--- src/rtl/node_pulse_gen_pkg.sv ---
// Shared types and default timing for the line-following node logic.
// The node counter and turn-decision logic import the same defaults.
package node_pulse_gen_pkg;

    localparam int unsigned DEBOUNCE_CYC_DEF = 16;
    localparam int unsigned PULSE_CYC_DEF    = 4;
    localparam int unsigned CLEAR_CYC_DEF    = 32;
    localparam int unsigned TOT_W_DEF        = 8;

    typedef enum logic [1:0] {
        ARMED = 2'd0,
        QUAL  = 2'd1,
        PULSE = 2'd2,
        HOLD  = 2'd3
    } node_state_t;

    // Bits needed to hold the values 0..max_val.
    function automatic int unsigned cnt_width(input int unsigned max_val);
        return (max_val < 1) ? 1 : $clog2(max_val + 1);
    endfunction

endpackage

--- src/rtl/node_pulse_gen_if.sv ---
// Sensor/enable inputs and node strobe outputs of node_pulse_gen.
// The slave modport is the pulse generator, the master side drives it.
interface node_pulse_gen_if
    import node_pulse_gen_pkg::*;
#(
    parameter int unsigned TOT_W = TOT_W_DEF
);

    logic             en;
    logic             sensor_l;
    logic             sensor_c;
    logic             sensor_r;
    logic             node_clk;
    logic [TOT_W-1:0] node_total;
    logic             busy;

    modport master (
        output en, sensor_l, sensor_c, sensor_r,
        input  node_clk, node_total, busy
    );

    modport slave (
        input  en, sensor_l, sensor_c, sensor_r,
        output node_clk, node_total, busy
    );

endinterface

--- src/rtl/node_pulse_gen_sync_2ff.sv ---
// Two-flop synchronizer for one asynchronous sensor bit.
module sync_2ff (
    input  logic clk,
    input  logic rst_n,
    input  logic d,
    output logic q
);

    logic meta;

    always_ff @(posedge clk or negedge rst_n) begin
        if (!rst_n) begin
            meta <= 1'b0;
            q    <= 1'b0;
        end else begin
            meta <= d;
            q    <= meta;
        end
    end

endmodule

--- src/rtl/node_pulse_gen.sv ---
// Debounced node detector: one fixed-width node_clk pulse per physical
// node, re-armed only after the sensors have cleanly left the node.
module node_pulse_gen
    import node_pulse_gen_pkg::*;
#(
    parameter int unsigned DEBOUNCE_CYC = DEBOUNCE_CYC_DEF,
    parameter int unsigned PULSE_CYC    = PULSE_CYC_DEF,
    parameter int unsigned CLEAR_CYC    = CLEAR_CYC_DEF,
    parameter int unsigned TOT_W        = TOT_W_DEF
) (
    input logic             clk_50M,
    input logic             rst_n,
    node_pulse_gen_if.slave bus
);

    localparam int unsigned QW = cnt_width(DEBOUNCE_CYC);
    localparam int unsigned PW = cnt_width(PULSE_CYC);
    localparam int unsigned CW = cnt_width(CLEAR_CYC);

    localparam logic [QW-1:0] QUAL_LAST  = QW'(DEBOUNCE_CYC - 1);
    localparam logic [PW-1:0] PULSE_LAST = PW'(PULSE_CYC - 1);
    localparam logic [CW-1:0] CLEAR_LAST = CW'(CLEAR_CYC - 1);

    logic sync_l;
    logic sync_c;
    logic sync_r;
    logic node_cond;

    node_state_t state;
    node_state_t state_n;
    logic [QW-1:0] qual_cnt;
    logic [QW-1:0] qual_n;
    logic [PW-1:0] pulse_cnt;
    logic [PW-1:0] pulse_n;
    logic [CW-1:0] clr_cnt;
    logic [CW-1:0] clr_n;

    logic             node_clk_q;
    logic             busy_q;
    logic [TOT_W-1:0] total_q;

    sync_2ff u_sync_l (.clk(clk_50M), .rst_n(rst_n), .d(bus.sensor_l), .q(sync_l));
    sync_2ff u_sync_c (.clk(clk_50M), .rst_n(rst_n), .d(bus.sensor_c), .q(sync_c));
    sync_2ff u_sync_r (.clk(clk_50M), .rst_n(rst_n), .d(bus.sensor_r), .q(sync_r));

    assign node_cond = sync_l & sync_c & sync_r;

    // Counters compare against N-1 before incrementing, so the transition
    // lands on the edge that samples the N-th qualifying input.
    always_comb begin
        state_n = state;
        qual_n  = qual_cnt;
        pulse_n = pulse_cnt;
        clr_n   = clr_cnt;
        unique case (state)
            ARMED: begin
                qual_n = '0;
                if (bus.en && node_cond) begin
                    if (DEBOUNCE_CYC == 1) begin
                        state_n = PULSE;
                    end else begin
                        state_n = QUAL;
                        qual_n  = QW'(1);
                    end
                end
            end
            QUAL: begin
                if (!node_cond || !bus.en) begin
                    state_n = ARMED;
                    qual_n  = '0;
                end else if (qual_cnt == QUAL_LAST) begin
                    state_n = PULSE;
                    qual_n  = '0;
                end else begin
                    qual_n = qual_cnt + QW'(1);
                end
            end
            PULSE: begin
                if (pulse_cnt == PULSE_LAST) begin
                    state_n = HOLD;
                    pulse_n = '0;
                    clr_n   = '0;
                end else begin
                    pulse_n = pulse_cnt + PW'(1);
                end
            end
            HOLD: begin
                if (node_cond) begin
                    clr_n = '0;
                end else if (clr_cnt == CLEAR_LAST) begin
                    state_n = ARMED;
                    clr_n   = '0;
                end else begin
                    clr_n = clr_cnt + CW'(1);
                end
            end
            default: state_n = ARMED;
        endcase
    end

    always_ff @(posedge clk_50M or negedge rst_n) begin
        if (!rst_n) begin
            state      <= ARMED;
            qual_cnt   <= '0;
            pulse_cnt  <= '0;
            clr_cnt    <= '0;
            node_clk_q <= 1'b0;
            busy_q     <= 1'b0;
            total_q    <= '0;
        end else begin
            state      <= state_n;
            qual_cnt   <= qual_n;
            pulse_cnt  <= pulse_n;
            clr_cnt    <= clr_n;
            node_clk_q <= (state_n == PULSE);
            busy_q     <= (state_n != ARMED);
            if (state != PULSE && state_n == PULSE && total_q != '1) begin
                total_q <= total_q + TOT_W'(1);
            end
        end
    end

    assign bus.node_clk   = node_clk_q;
    assign bus.busy       = busy_q;
    assign bus.node_total = total_q;

endmodule

--- src/flat_wrapper.sv ---
// flat-port wrapper written by rule: the top's interface ports become plain ports
module node_pulse_gen_flat import node_pulse_gen_pkg::*;
#(
    parameter int unsigned DEBOUNCE_CYC = DEBOUNCE_CYC_DEF,
    parameter int unsigned PULSE_CYC    = PULSE_CYC_DEF,
    parameter int unsigned CLEAR_CYC    = CLEAR_CYC_DEF,
    parameter int unsigned TOT_W        = TOT_W_DEF
)
  (clk_50M, rst_n, bus_en, bus_sensor_l, bus_sensor_c, bus_sensor_r, bus_node_clk, bus_node_total, bus_busy);
  node_pulse_gen_if #(.TOT_W(TOT_W)) bus_i ();
  input logic clk_50M;
  input logic rst_n;
  input wire logic [$bits(bus_i.en)-1:0] bus_en;
  input wire logic [$bits(bus_i.sensor_l)-1:0] bus_sensor_l;
  input wire logic [$bits(bus_i.sensor_c)-1:0] bus_sensor_c;
  input wire logic [$bits(bus_i.sensor_r)-1:0] bus_sensor_r;
  output wire logic [$bits(bus_i.node_clk)-1:0] bus_node_clk;
  output wire logic [$bits(bus_i.node_total)-1:0] bus_node_total;
  output wire logic [$bits(bus_i.busy)-1:0] bus_busy;
  assign bus_i.en = bus_en;
  assign bus_i.sensor_l = bus_sensor_l;
  assign bus_i.sensor_c = bus_sensor_c;
  assign bus_i.sensor_r = bus_sensor_r;
  assign bus_node_clk = bus_i.node_clk;
  assign bus_node_total = bus_i.node_total;
  assign bus_busy = bus_i.busy;
  node_pulse_gen #(.DEBOUNCE_CYC(DEBOUNCE_CYC), .PULSE_CYC(PULSE_CYC), .CLEAR_CYC(CLEAR_CYC), .TOT_W(TOT_W)) u_core (.clk_50M(clk_50M), .rst_n(rst_n), .bus(bus_i));
endmodule
--- config.mk ---
export PLATFORM = ihp-sg13g2
export DESIGN_NAME = node_pulse_gen_flat
export DESIGN_NICKNAME = d
export VERILOG_FILES = /design/src/rtl/node_pulse_gen_pkg.sv /design/src/rtl/node_pulse_gen_if.sv /design/src/rtl/node_pulse_gen_sync_2ff.sv /design/src/rtl/node_pulse_gen.sv /design/src/flat_wrapper.sv
export SDC_FILE = /design/constraint.sdc
export NUM_CORES = 1
export LEC_CHECK = 0
export BUFFER_PORTS_ARGS = -buffer_cell sg13g2_buf_2
export CAP_MARGIN = 20
export CORE_MARGIN = 35
export CORE_UTILIZATION = 35
export DETAILED_ROUTE_END_ITERATION = 8
export SLEW_MARGIN = 20
export SYNTH_ARGS = -nofsm -noshare
export SYNTH_HDL_FRONTEND = slang
export SYNTH_SLANG_ARGS = --single-unit
--- constraint.sdc ---
create_clock -name clk_50M -period 1.99 [get_ports clk_50M]
set_clock_uncertainty 0.15 [all_clocks]
set_input_delay 0.398 -clock clk_50M [delete_from_list [all_inputs] [get_ports clk_50M]]
set_output_delay 0.398 -clock clk_50M [all_outputs]
set_load 0.03 [all_outputs]
## Yosys cells after proc, flatten, opt, wreduce, memory -nomap -nowiden

Index checks and enable logic that the tools add are counted.

| operators by class | value |
|---|---|
| $add $sub $neg | 4 |
| reductions and logical operators | 11 |
| bitwise gates (word level) | 2 |
| multiplexer cells | 16 |
| eq/ne operators | 10 |

Operators with widths:

| cell | number |
|---|---|
| 6-bit two-way mux | 3 |
| 2-bit two-way mux | 6 |
| 6-bit one-hot mux with 2 select lines | 1 |
| 5-bit two-way mux | 2 |
| 5-bit one-hot mux with 2 select lines | 1 |
| 8-bit by 1-bit adder with 8-bit output (second input constant) | 1 |
| 8-bit != test (second input constant) | 1 |
| 2-bit one-hot mux with 4 select lines | 1 |
| 6-bit by 1-bit adder with 6-bit output (second input constant) | 1 |
| 2-bit == test (second input constant) | 3 |
| 6-bit by 5-bit == test with 1-bit output (second input constant) | 1 |
| 2-bit nonzero test | 3 |
| 5-bit by 1-bit adder with 5-bit output (second input constant) | 1 |
| 5-bit by 4-bit == test with 1-bit output (second input constant) | 1 |
| 3-bit by 1-bit adder with 3-bit output (second input constant) | 1 |
| 3-bit by 2-bit == test with 1-bit output (second input constant) | 1 |
| 1-bit logical AND | 3 |
| 3-bit two-way mux | 1 |
| 1-bit AND | 2 |
| 2-bit by 1-bit == test with 1-bit output (second input constant) | 1 |
| 1-bit zero test | 2 |
| 2-bit zero test | 1 |
| 2-bit by 1-bit != test with 1-bit output (second input constant) | 1 |
| 2-bit != test (second input constant) | 1 |
| other kinds (3) | 3 |

| storage, ports and cells | value |
|---|---|
| input port bits | 6 |
| register bits after elaboration | 32 |
| word-level logic and storage cells | 56 |

## Depth between registers and ports, before layout

Gate-level depths: netlist of the first run.

| depth | value |
|---|---|
| word-level depth | 9 |
| mapped depth | 5 |
| gate-level depth less buffers | 4 |

## Cells and area by module

Synthesis of the first run repeated with hierarchy kept, for this count alone.

| unflattened totals | value |
|---|---|
| cell total of the unflattened synthesis | 134 |
| area, all modules | 2645.3 sq um |

By module, submodules not included:

| module | cells an instance | instances | area an instance (sq um) | sequential area each (sq um) |
|---|---|---|---|---|
| node_pulse_gen | 128 | 1 | 2351.3 | 1273.7 |
| sync_2ff | 2 | 3 | 98.0 | 98.0 |

## Least setup slack after synthesis of the first run

No wires, ideal clock.

| timing path | value |
|---|---|
| kind | input-to-reg |
| from | input port bus_en |
| to | register u_core.total_q[1] (netlist: u_core.bus.node_total[1]) |
| stages on the path | 4 |
| arrival time | 1.157 ns |
| setup time | 0.123 ns |
| buffers on the path | 0 |
| slack | 0.560 ns |
| required time | 1.717 ns |
| path through | nand4_1 > nor4_2 > and2_1 > mux2_1 |

| between the ends | value |
|---|---|
| cells in the longest elaborated chain, start to end | 7 |
| elaborated cells on any way between the ends | 9 |
| those cells by class | eq/ne: 1; mux: 3; reduce/logical: 5 |

Ends and longest elaborated chain:

| element | RTL line | source |
|---|---|---|
| start, declared | flat_wrapper.sv:13 | `input wire logic [$bits(bus_i.en)-1:0] bus_en;` |
| 1-bit zero test | node_pulse_gen.sv:68 | `if (!node_cond \|\| !bus.en) begin` |
| 1-bit logical OR | node_pulse_gen.sv:68 |  |
| 2-bit two-way mux | node_pulse_gen.sv:68 |  |
| 2-bit one-hot mux with 4 select lines * | node_pulse_gen.sv:55 | `unique case (state)` |
| 2-bit == test * | node_pulse_gen.sv:117 | `if (state != PULSE && state_n == PULSE && total_q != '1) begin` |
| 1-bit logical AND * (2 in a row) | node_pulse_gen.sv:117 |  |
| end signal, assigned | node_pulse_gen.sv:118 | `total_q <= total_q + TOT_W'(1);` |
| end, declared | node_pulse_gen.sv:40 | `logic [TOT_W-1:0] total_q;` |

Mark *: on every way between the ends. The rest lies on a longest branch, timed or not.
A chain may end at the register's enable or synchronous reset.

## Final worst setup path of the first run

Ends and elaborated chain as after synthesis.

==> results of run 1 <==
## per-stage QoR
stage          power [mW]  hold slack [ps]  std cells
2_1_floorplan        1.16             33.6        134
3_3_place_gp         1.22             34.3        153
3_5_place_dp         1.23             34.2        153
4_1_cts              1.54             42.5        162
5_1_grt              1.58             46.2        162
6_report             1.52             42.3        162
## synthesized netlist by cell type
cell	n
a22oi_1	5
nor2_2	1
buf_1	1
nand3_1	7
nand2_1	12
nor2b_1	3
and3_1	1
inv_1	13
xor2_1	1
and4_1	2
nand4_1	6
xnor2_1	7
o21ai_1	6
nand2b_1	2
mux2_1	3
nand3b_1	3
a221oi_1	1
nor2_1	8
dfrbpq_1	32
nor3_1	5
a21oi_1	7
nor4_2	1
a21o_1	2
and2_1	3
or2_1	2
## sequential cells by signal (all words and copies together), names as in the netlist
signal and cells:
u_core.u_sync_l.q 1, u_core.qual_cnt 5, u_core.bus.busy 1, u_core.u_sync_l.meta 1, u_core.clr_cnt 6, u_core.bus.node_total 8, u_core.u_sync_r.q 1, u_core.u_sync_c.meta 1
u_core.bus.node_clk 1, u_core.pulse_cnt 3, u_core.u_sync_c.q 1, u_core.state 2, u_core.u_sync_r.meta 1
## metal layers
metal | vias up | track usage | share of wire
Metal5 | - | 0 | 0
Metal4 | 0 | 0 | 0.024
Metal1 | 547 | - | -
Metal2 | 477 | 0.0640 | 0.57
Metal3 | 26 | 0.0372 | 0.41
## cell families (layout without fill, tap and decap cells)
| group | count (synthesis) | in the layout | share of synthesized area |
|---|---|---|---|
| mux | 3 | 3 | 0.0213 |
| simple gates | 56 | 56 | 0.205 |
| flops | 32 | 32 | 0.615 |
| buf+inv | 14 | 42 | 0.0306 |
| xor+xnor | 8 | 8 | 0.0455 |
| compound gates | 21 | 21 | 0.0831 |
## power by group through the flow
stage	logic [mW]	clock network, mW	registers [mW]
after floorplan	0.109	0	1.06
after CTS	0.177	0.311	1.05
after global routing	0.193	0.336	1.05
after global placement	0.166	0	1.05
final	0.173	0.301	1.05
after detailed placement	0.176	0	1.06
## final timing paths
check	startpoint	endpoint	slack, ps	cells past startpoint
max reg2reg	u_core.qual_cnt[2]	u_core.bus.node_total[6]	690	4
min	u_core.u_sync_c.meta	u_core.u_sync_c.q	40	0
max in group asynchronous	rst_n	u_core.u_sync_l.meta	980	3
max	bus_en	u_core.bus.node_total[1]	660	5
min in group asynchronous	rst_n	u_core.bus.node_total[1]	290	1
min reg2reg	u_core.u_sync_c.meta	u_core.u_sync_c.q	40	0
## area by class of cell
| cell class | instances | area (um^2) | share of cell area |
|---|---|---|---|
| Inverter | 13 | 70.8 | 0.0248 |
| Sequential cell | 32 | 1570 | 0.550 |
| Timing Repair Buffer | 20 | 174 | 0.0611 |
| Multi-Input combinational cell | 88 | 905 | 0.318 |
| Clock buffer | 9 | 131 | 0.0459 |
## worst max-delay path, delay by kind of cell
kind / cells / cell delay (ps)
AND/OR/NAND/NOR: 3 / 670
multiplexers: 1 / 160
buffers and inverters: 1 / 50
==> results.toml, run 1 <==
[worst_setup_path]
crit_arrival_ps = 1280
critPathLaunchType = "primary input"
crit_chain = "buf_2, nand4_1, nor4_2, and2_1, mux2_1"
critPathMaxFanout = 5
cpPeakStageDelay_ps = 270
worstSetupEndpointType = "flop"
critPathSlowestCell = "nand4_1"
critical_path_required_ps = 1940
critPathKind = "in2reg"

[pwr]
vdd.ir_drop.worst_mv = 3.95
cellLeakagePower_nw = 255
clkPwrFrac = 0.198
p_sw_frac = 0.191
power_density_mw_per_mm2 = 534
p_int_mw = 1.23
power.switching_uw = 290
p_seq_frac = 0.688
combinationalPowerShare = 0.114

[place]
portBuffers = 15
place_ws_ps = 430
place_congestion = 0.478
placed_area_mm2 = 0.00272
hpwl_mm = 3.24

[detailed_routing]
final_antenna_net_count = 0
firstDrtPassIters = 4
drc_errors = 0
vias_per_cell = 6.48
routedWlPerCell_um = 25.7
drtIter0Drc = 55
wl_metal2_mm = 2.37
routed-wl-metal4_um = 99
wl_mm = 4.17
wl_metal3_mm = 1.71
vias = 1050

[timing]
period_share = 0.669
fmax_mhz = 751
drv_fanout = 0
finalSetupTns_ps = 0
max_slew.worst_pin.slew_ps = 292
relSlewSlack = 0.884
finalHoldViolations = 0
rsz0062_at_grt = "no"
finalCriticalPeriod_ps = 1330
setup_viol = 0
slew_violations = 0
setup_ws_ps = 658

[cts]
clk_latency_ps = 220
cts_tree = "built"
hold_buffers = 0
cts_setup_buffers = 0
cts.sinks = 32
cts_buffer_depth = 2
clkSlewWorstSetupHoldPaths_ps = 40
htree_levels = 3
ctsRootBufferMaster = "buf_4"
cts_made_buffers = 9
cts-resized-gates = 0

[logic_synthesis]
synth_top_area_cell = "dfrbpq_1"
synth_cells = 134
synth_nets = 140
yosysWarningCount = 1
netlist.area_leader.share = 0.615
syn-cell-area_mm2 = 0.00255
syn_area_per_cell_um2 = 19.0
seq_area_frac_synth = 0.615
synth_cell_type_count = 25
synth-seq-cells = 32
synthTopCellsByArea = "dfrbpq_1, xnor2_1, nand2_1, inv_1, nand4_1"

[floorplan]
io_pins = 16
core_area_mm2 = 0.00674
n_tap_cell = 0
die-height_um = 155
rows = 21
die_x_um = 155
initial_core_util = 0.378
die_area_mm2 = 0.0241

[global_routing]
grt_max_degree = 9
grt_pass1_vias = 1047
grt_usage = 0.0246
grt_first_pass_wirelength_mm = 6.34
antenna_found_initial = 0
overflow = 0

[layout]
antenna_cells = 0
finish.utilization = 0.422
layout_commonest_cell = "dfrbpq_1"
layout.nets = 170
area_growth_pct = 11.7
stdcell_area_mm2 = 0.00285
drive_above_1_share = 0.167
most-common-layout-cells = "dfrbpq_1, buf_2, inv_1, nand2_1, buf_4"
fill_cells = 412

[status]
status = "completed"

[hold_path]
hold_path.class = "reg2reg"

[job]
maxCapViolCount = 0
No activity file was read; power rests on OpenSTA's default activity.
==> run 2, diff against run 1 <==
Clock period 1.99 ns to 1.3 ns, I/O delays scaled along.
==> results.toml, run 2 (same netlist as run 1, synthesis figures left out) <==
[status]
status = "completed"

[floorplan]
io_pins = 16
core_area_mm2 = 0.00674
n_tap_cell = 0
initial_core_util = 0.378
die_x_um = 155
rows = 21
die-height_um = 155
die_area_mm2 = 0.0241

[cts]
clk_latency_ps = 210
cts_buffer_depth = 2
cts_made_buffers = 9
cts.sinks = 32
ctsRootBufferMaster = "buf_4"
clkSlewWorstSetupHoldPaths_ps = 40
cts_tree = "built"
htree_levels = 3

[timing]
setup_viol = 0
max_slew.worst_pin.slew_ps = 289
relSlewSlack = 0.885
finalSetupTns_ps = 0
fmax_mhz = 817
period_share = 0.942
finalHoldViolations = 0
setup_ws_ps = 75.7
drv_fanout = 0
slew_violations = 0
finalCriticalPeriod_ps = 1220

[detailed_routing]
vias = 1048
wl_mm = 4.15
routed-wl-metal4_um = 67
top_layer = "Metal4"
routedWlPerCell_um = 23.4
final_antenna_net_count = 0
firstDrtPassIters = 2
drc_errors = 0
drtIter0Drc = 38
wl_metal3_mm = 1.74
vias_per_cell = 5.92
wl_metal2_mm = 2.34

[worst_setup_path]
worstSetupEndpointType = "flop"
critical_path_required_ps = 1250
critPathMaxFanout = 3
crit_arrival_ps = 1170
critPathLaunchType = "flop"
critPathKind = "reg2reg"

[layout]
stdcell_area_mm2 = 0.00300
drive_above_1_share = 0.169
layout_commonest_cell = "dfrbpq_1"
area_growth_pct = 17.8
layout.nets = 185
antenna_cells = 0
most-common-layout-cells = "dfrbpq_1, buf_2, buf_1, inv_1, nand2_1"
largest_register_ffs = 8
fill_cells = 403

[job]
maxCapViolCount = 0

[global_routing]
grt_max_degree = 9
grt_usage = 0.0247
grt_pass1_vias = 1140
overflow = 0
antenna_found_initial = 0
grt_first_pass_wirelength_mm = 6.62

[pwr]
power_density_mw_per_mm2 = 783
cellLeakagePower_nw = 248
vdd.ir_drop.worst_mv = 8.86

[place]
place_ws_ps = -5.53
hpwl_mm = 3.21
portBuffers = 15
place_congestion = 0.478
placed_area_mm2 = 0.00280

[hold_path]
hold_path.class = "reg2reg"
## run 2: cell count changes in the layout (fill, tap and decap cells not counted)
cell           before  now
dlygate4sd3_1       0    3
buf_1               4   15
buf_8               0    1
dfrbpq_1           32   30
dfrbpq_2            0    2
## run 2: per-layer routing
metal | global-route usage | vias up
Metal3 | 0.0410 | 6
Metal2 | 0.0589 | 468
Metal5 | 0 | -
Metal1 | - | 574
Metal4 | 0.000731 | 0
## run 2: path summary, 6_finish.rpt
| kind | from | end | slack (ps) | cells after the start |
|---|---|---|---|---|
| max | u_core.clr_cnt[3] | u_core.bus.busy | 80 | 5 |
| min | u_core.u_sync_r.meta | u_core.u_sync_r.q | 40 | 0 |
| max reg2reg | u_core.clr_cnt[3] | u_core.bus.busy | 80 | 5 |
| min reg2reg | u_core.u_sync_r.meta | u_core.u_sync_r.q | 40 | 0 |
| max in group asynchronous | rst_n | u_core.clr_cnt[0] | 560 | 3 |
| min in group asynchronous | rst_n | u_core.bus.node_total[2] | 150 | 1 |
## run 2: where the power goes
part	internal, mW	total, mW	switching, mW
logic	0.125	0.284	0.158
clock network	0.252	0.463	0.210
registers	1.53	1.61	0.0802
total	1.90	2.35	0.449
## run 2: cell type report
type	instances	area, um^2	share of cell area
sequential	32	1570	0.523
multi-input combinational	88	905	0.301
timing repair buffer	35	327	0.109
clock buffer	9	131	0.0435
inverter	13	70.8	0.0236
## run 2: timing repair
action / 4_1_cts / 5_1_grt
endpoints found under the setup margin: 0 / 1
resized for setup: 0 / 2
setup buffers: 0 / 3
hold endpoints to repair: 3 / 0
hold buffers: 3 / 0
## run 2: through the flow
stage	power, mW	util	hold WS (ps)	cells
floorplan	1.78	-	33.6	134
global placement	1.86	0.415	34.1	162
detailed placement	1.89	0.415	34.2	162
CTS	2.36	0.442	41.9	174
global route	2.45	0.446	51.6	177
finish	2.35	0.446	40.2	177
## run 2: worst max-delay path, cell delays in order, from the launching register on
cell,delay [ps]
dfrbpq_1,210
and4_1,190
nand4_1,150
a221oi_1,240
buf_1,120
nand2_1,40
==> run 3, diff against run 2 <==
Settings changed: HOLD_SLACK_MARGIN from default to 0.05.
==> results.toml, run 3 (same netlist as run 1, synthesis figures left out) <==
[layout]
area_growth_pct = 19.7
layout.nets = 188
stdcell_count = 180
largest_register_ffs = 8
most-common-layout-cells = "dfrbpq_1, buf_2, buf_1, inv_1, nand2_1"
antenna_cells = 0
drive_above_1_share = 0.167
fill_cells = 399
layout_commonest_cell = "dfrbpq_1"

[worst_setup_path]
critPathKind = "reg2reg"
worstSetupEndpointType = "flop"
crit_arrival_ps = 1170
critPathMaxFanout = 3
critical_path_required_ps = 1250
critPathLaunchType = "flop"

[pwr]
power.switching_uw = 450
p_seq_frac = 0.681
cellLeakagePower_nw = 246
clkPwrFrac = 0.196
combinationalPowerShare = 0.123
p_int_mw = 1.91
p_sw_frac = 0.191
vdd.ir_drop.worst_mv = 8.43
power_density_mw_per_mm2 = 772

[global_routing]
antenna_found_initial = 0
overflow = 0
grt_pass1_vias = 1147
grt_first_pass_wirelength_mm = 6.71
grt_max_degree = 9
grt_usage = 0.0249

[timing]
slew_violations = 0
max_slew.worst_pin.slew_ps = 289
period_share = 0.942
fmax_mhz = 817
finalCriticalPeriod_ps = 1220
setup_viol = 0
relSlewSlack = 0.885
hold_ws_ps = 134
drv_fanout = 0
finalHoldViolations = 0

[detailed_routing]
firstDrtPassIters = 2
wl_mm = 4.19
top_layer = "Metal4"
vias_per_cell = 5.88
final_antenna_net_count = 0
vias = 1059
wl_metal3_mm = 1.74
routed-wl-metal4_um = 67
drtIter0Drc = 32
drc_errors = 0
wl_metal2_mm = 2.39
routedWlPerCell_um = 23.3

[place]
place_congestion = 0.478
placed_cells = 162
hpwl_mm = 3.21
portBuffers = 15

[cts]
clkSlewWorstSetupHoldPaths_ps = 40
cts_made_buffers = 9
ctsRootBufferMaster = "buf_4"
htree_levels = 3
clk_latency_ps = 210
cts_buffer_depth = 2
cts.sinks = 32
cts_tree = "built"

[floorplan]
initial_core_util = 0.378
die-height_um = 155
die_x_um = 155
die_area_mm2 = 0.0241
io_pins = 16
rows = 21
core_area_mm2 = 0.00674
n_tap_cell = 0

[job]
maxCapViolCount = 0

[hold_path]
hold_path.class = "reg2reg"

[status]
status = "completed"
-- run 3: changes by cell type in the layout (fill, tap and decap cells not counted), sizes merged --
cell,change
dlygate4sd3,+3
-- run 3: timing repair --
item | 4_1_cts | 5_1_grt
hold buffers | 6 | 0
hold endpoints to repair | 6 | 0
resized for setup | 0 | 2
setup buffers | 0 | 3
setup endpoints to repair | 0 | 1
-- run 3: power by group through the flow --
stage	Combinational [mW]	Clock, mW	Sequential [mW]
after detailed placement	0.273	0	1.62
after floorplan	0.167	0	1.62
after global placement	0.257	0	1.61
after global routing	0.320	0.516	1.62
after CTS	0.286	0.478	1.60
final	0.289	0.463	1.61
-- run 3: path summary, 6_finish.rpt --
check / startpoint / endpoint / slack, ps / cells after the start
worst max-delay path: u_core.clr_cnt[3] / u_core.bus.busy / 80 / 5
worst min-delay path: u_core.qual_cnt[4] / u_core.qual_cnt[4] / 130 / 1
worst max register to register: u_core.clr_cnt[3] / u_core.bus.busy / 80 / 5
worst min register to register: u_core.qual_cnt[4] / u_core.qual_cnt[4] / 130 / 1
max in group asynchronous: rst_n / u_core.clr_cnt[0] / 560 / 3
min in group asynchronous: rst_n / u_core.bus.node_total[2] / 150 / 1
-- run 3: worst max-delay path: stages, from the launching register on --
cell and delay, ps:
dfrbpq_1 210, and4_1 190, nand4_1 150, a221oi_1 240
buf_1 120, nand2_1 40
-- run 3: stage by stage --
step / power (mW) / cell area [um^2] / setup TNS, ps / worst slack, ps / util
3_3_place_gp: 1.86 / 2800 / 0 / 29.5 / 0.415
5_1_grt: 2.45 / 3050 / -2.26 / -2.26 / 0.453
2_1_floorplan: 1.78 / 2550 / 0 / 8.29 / -
3_5_place_dp: 1.89 / 2800 / -5.53 / -5.53 / 0.415
4_1_cts: 2.36 / 3030 / 0 / 53.9 / 0.449
6_report: 2.36 / 3050 / 0 / 75.7 / 0.453
-- run 3: final cells by class --
type / count / area, um^2 / share of cell area
inverters: 13 / 70.8 / 0.0232
repair buffers: 38 / 376 / 0.123
flip-flops and latches: 32 / 1570 / 0.515
clock buffers: 9 / 131 / 0.0428
multi-input cells: 88 / 905 / 0.296
-- run 3: metal layers --
| layer | track usage | vias to the layer above |
|---|---|---|
| Metal3 | 0.0410 | 6 |
| Metal2 | 0.0600 | 473 |
| Metal1 | - | 580 |
| Metal5 | 0 | - |
| Metal4 | 0.000731 | 0 |
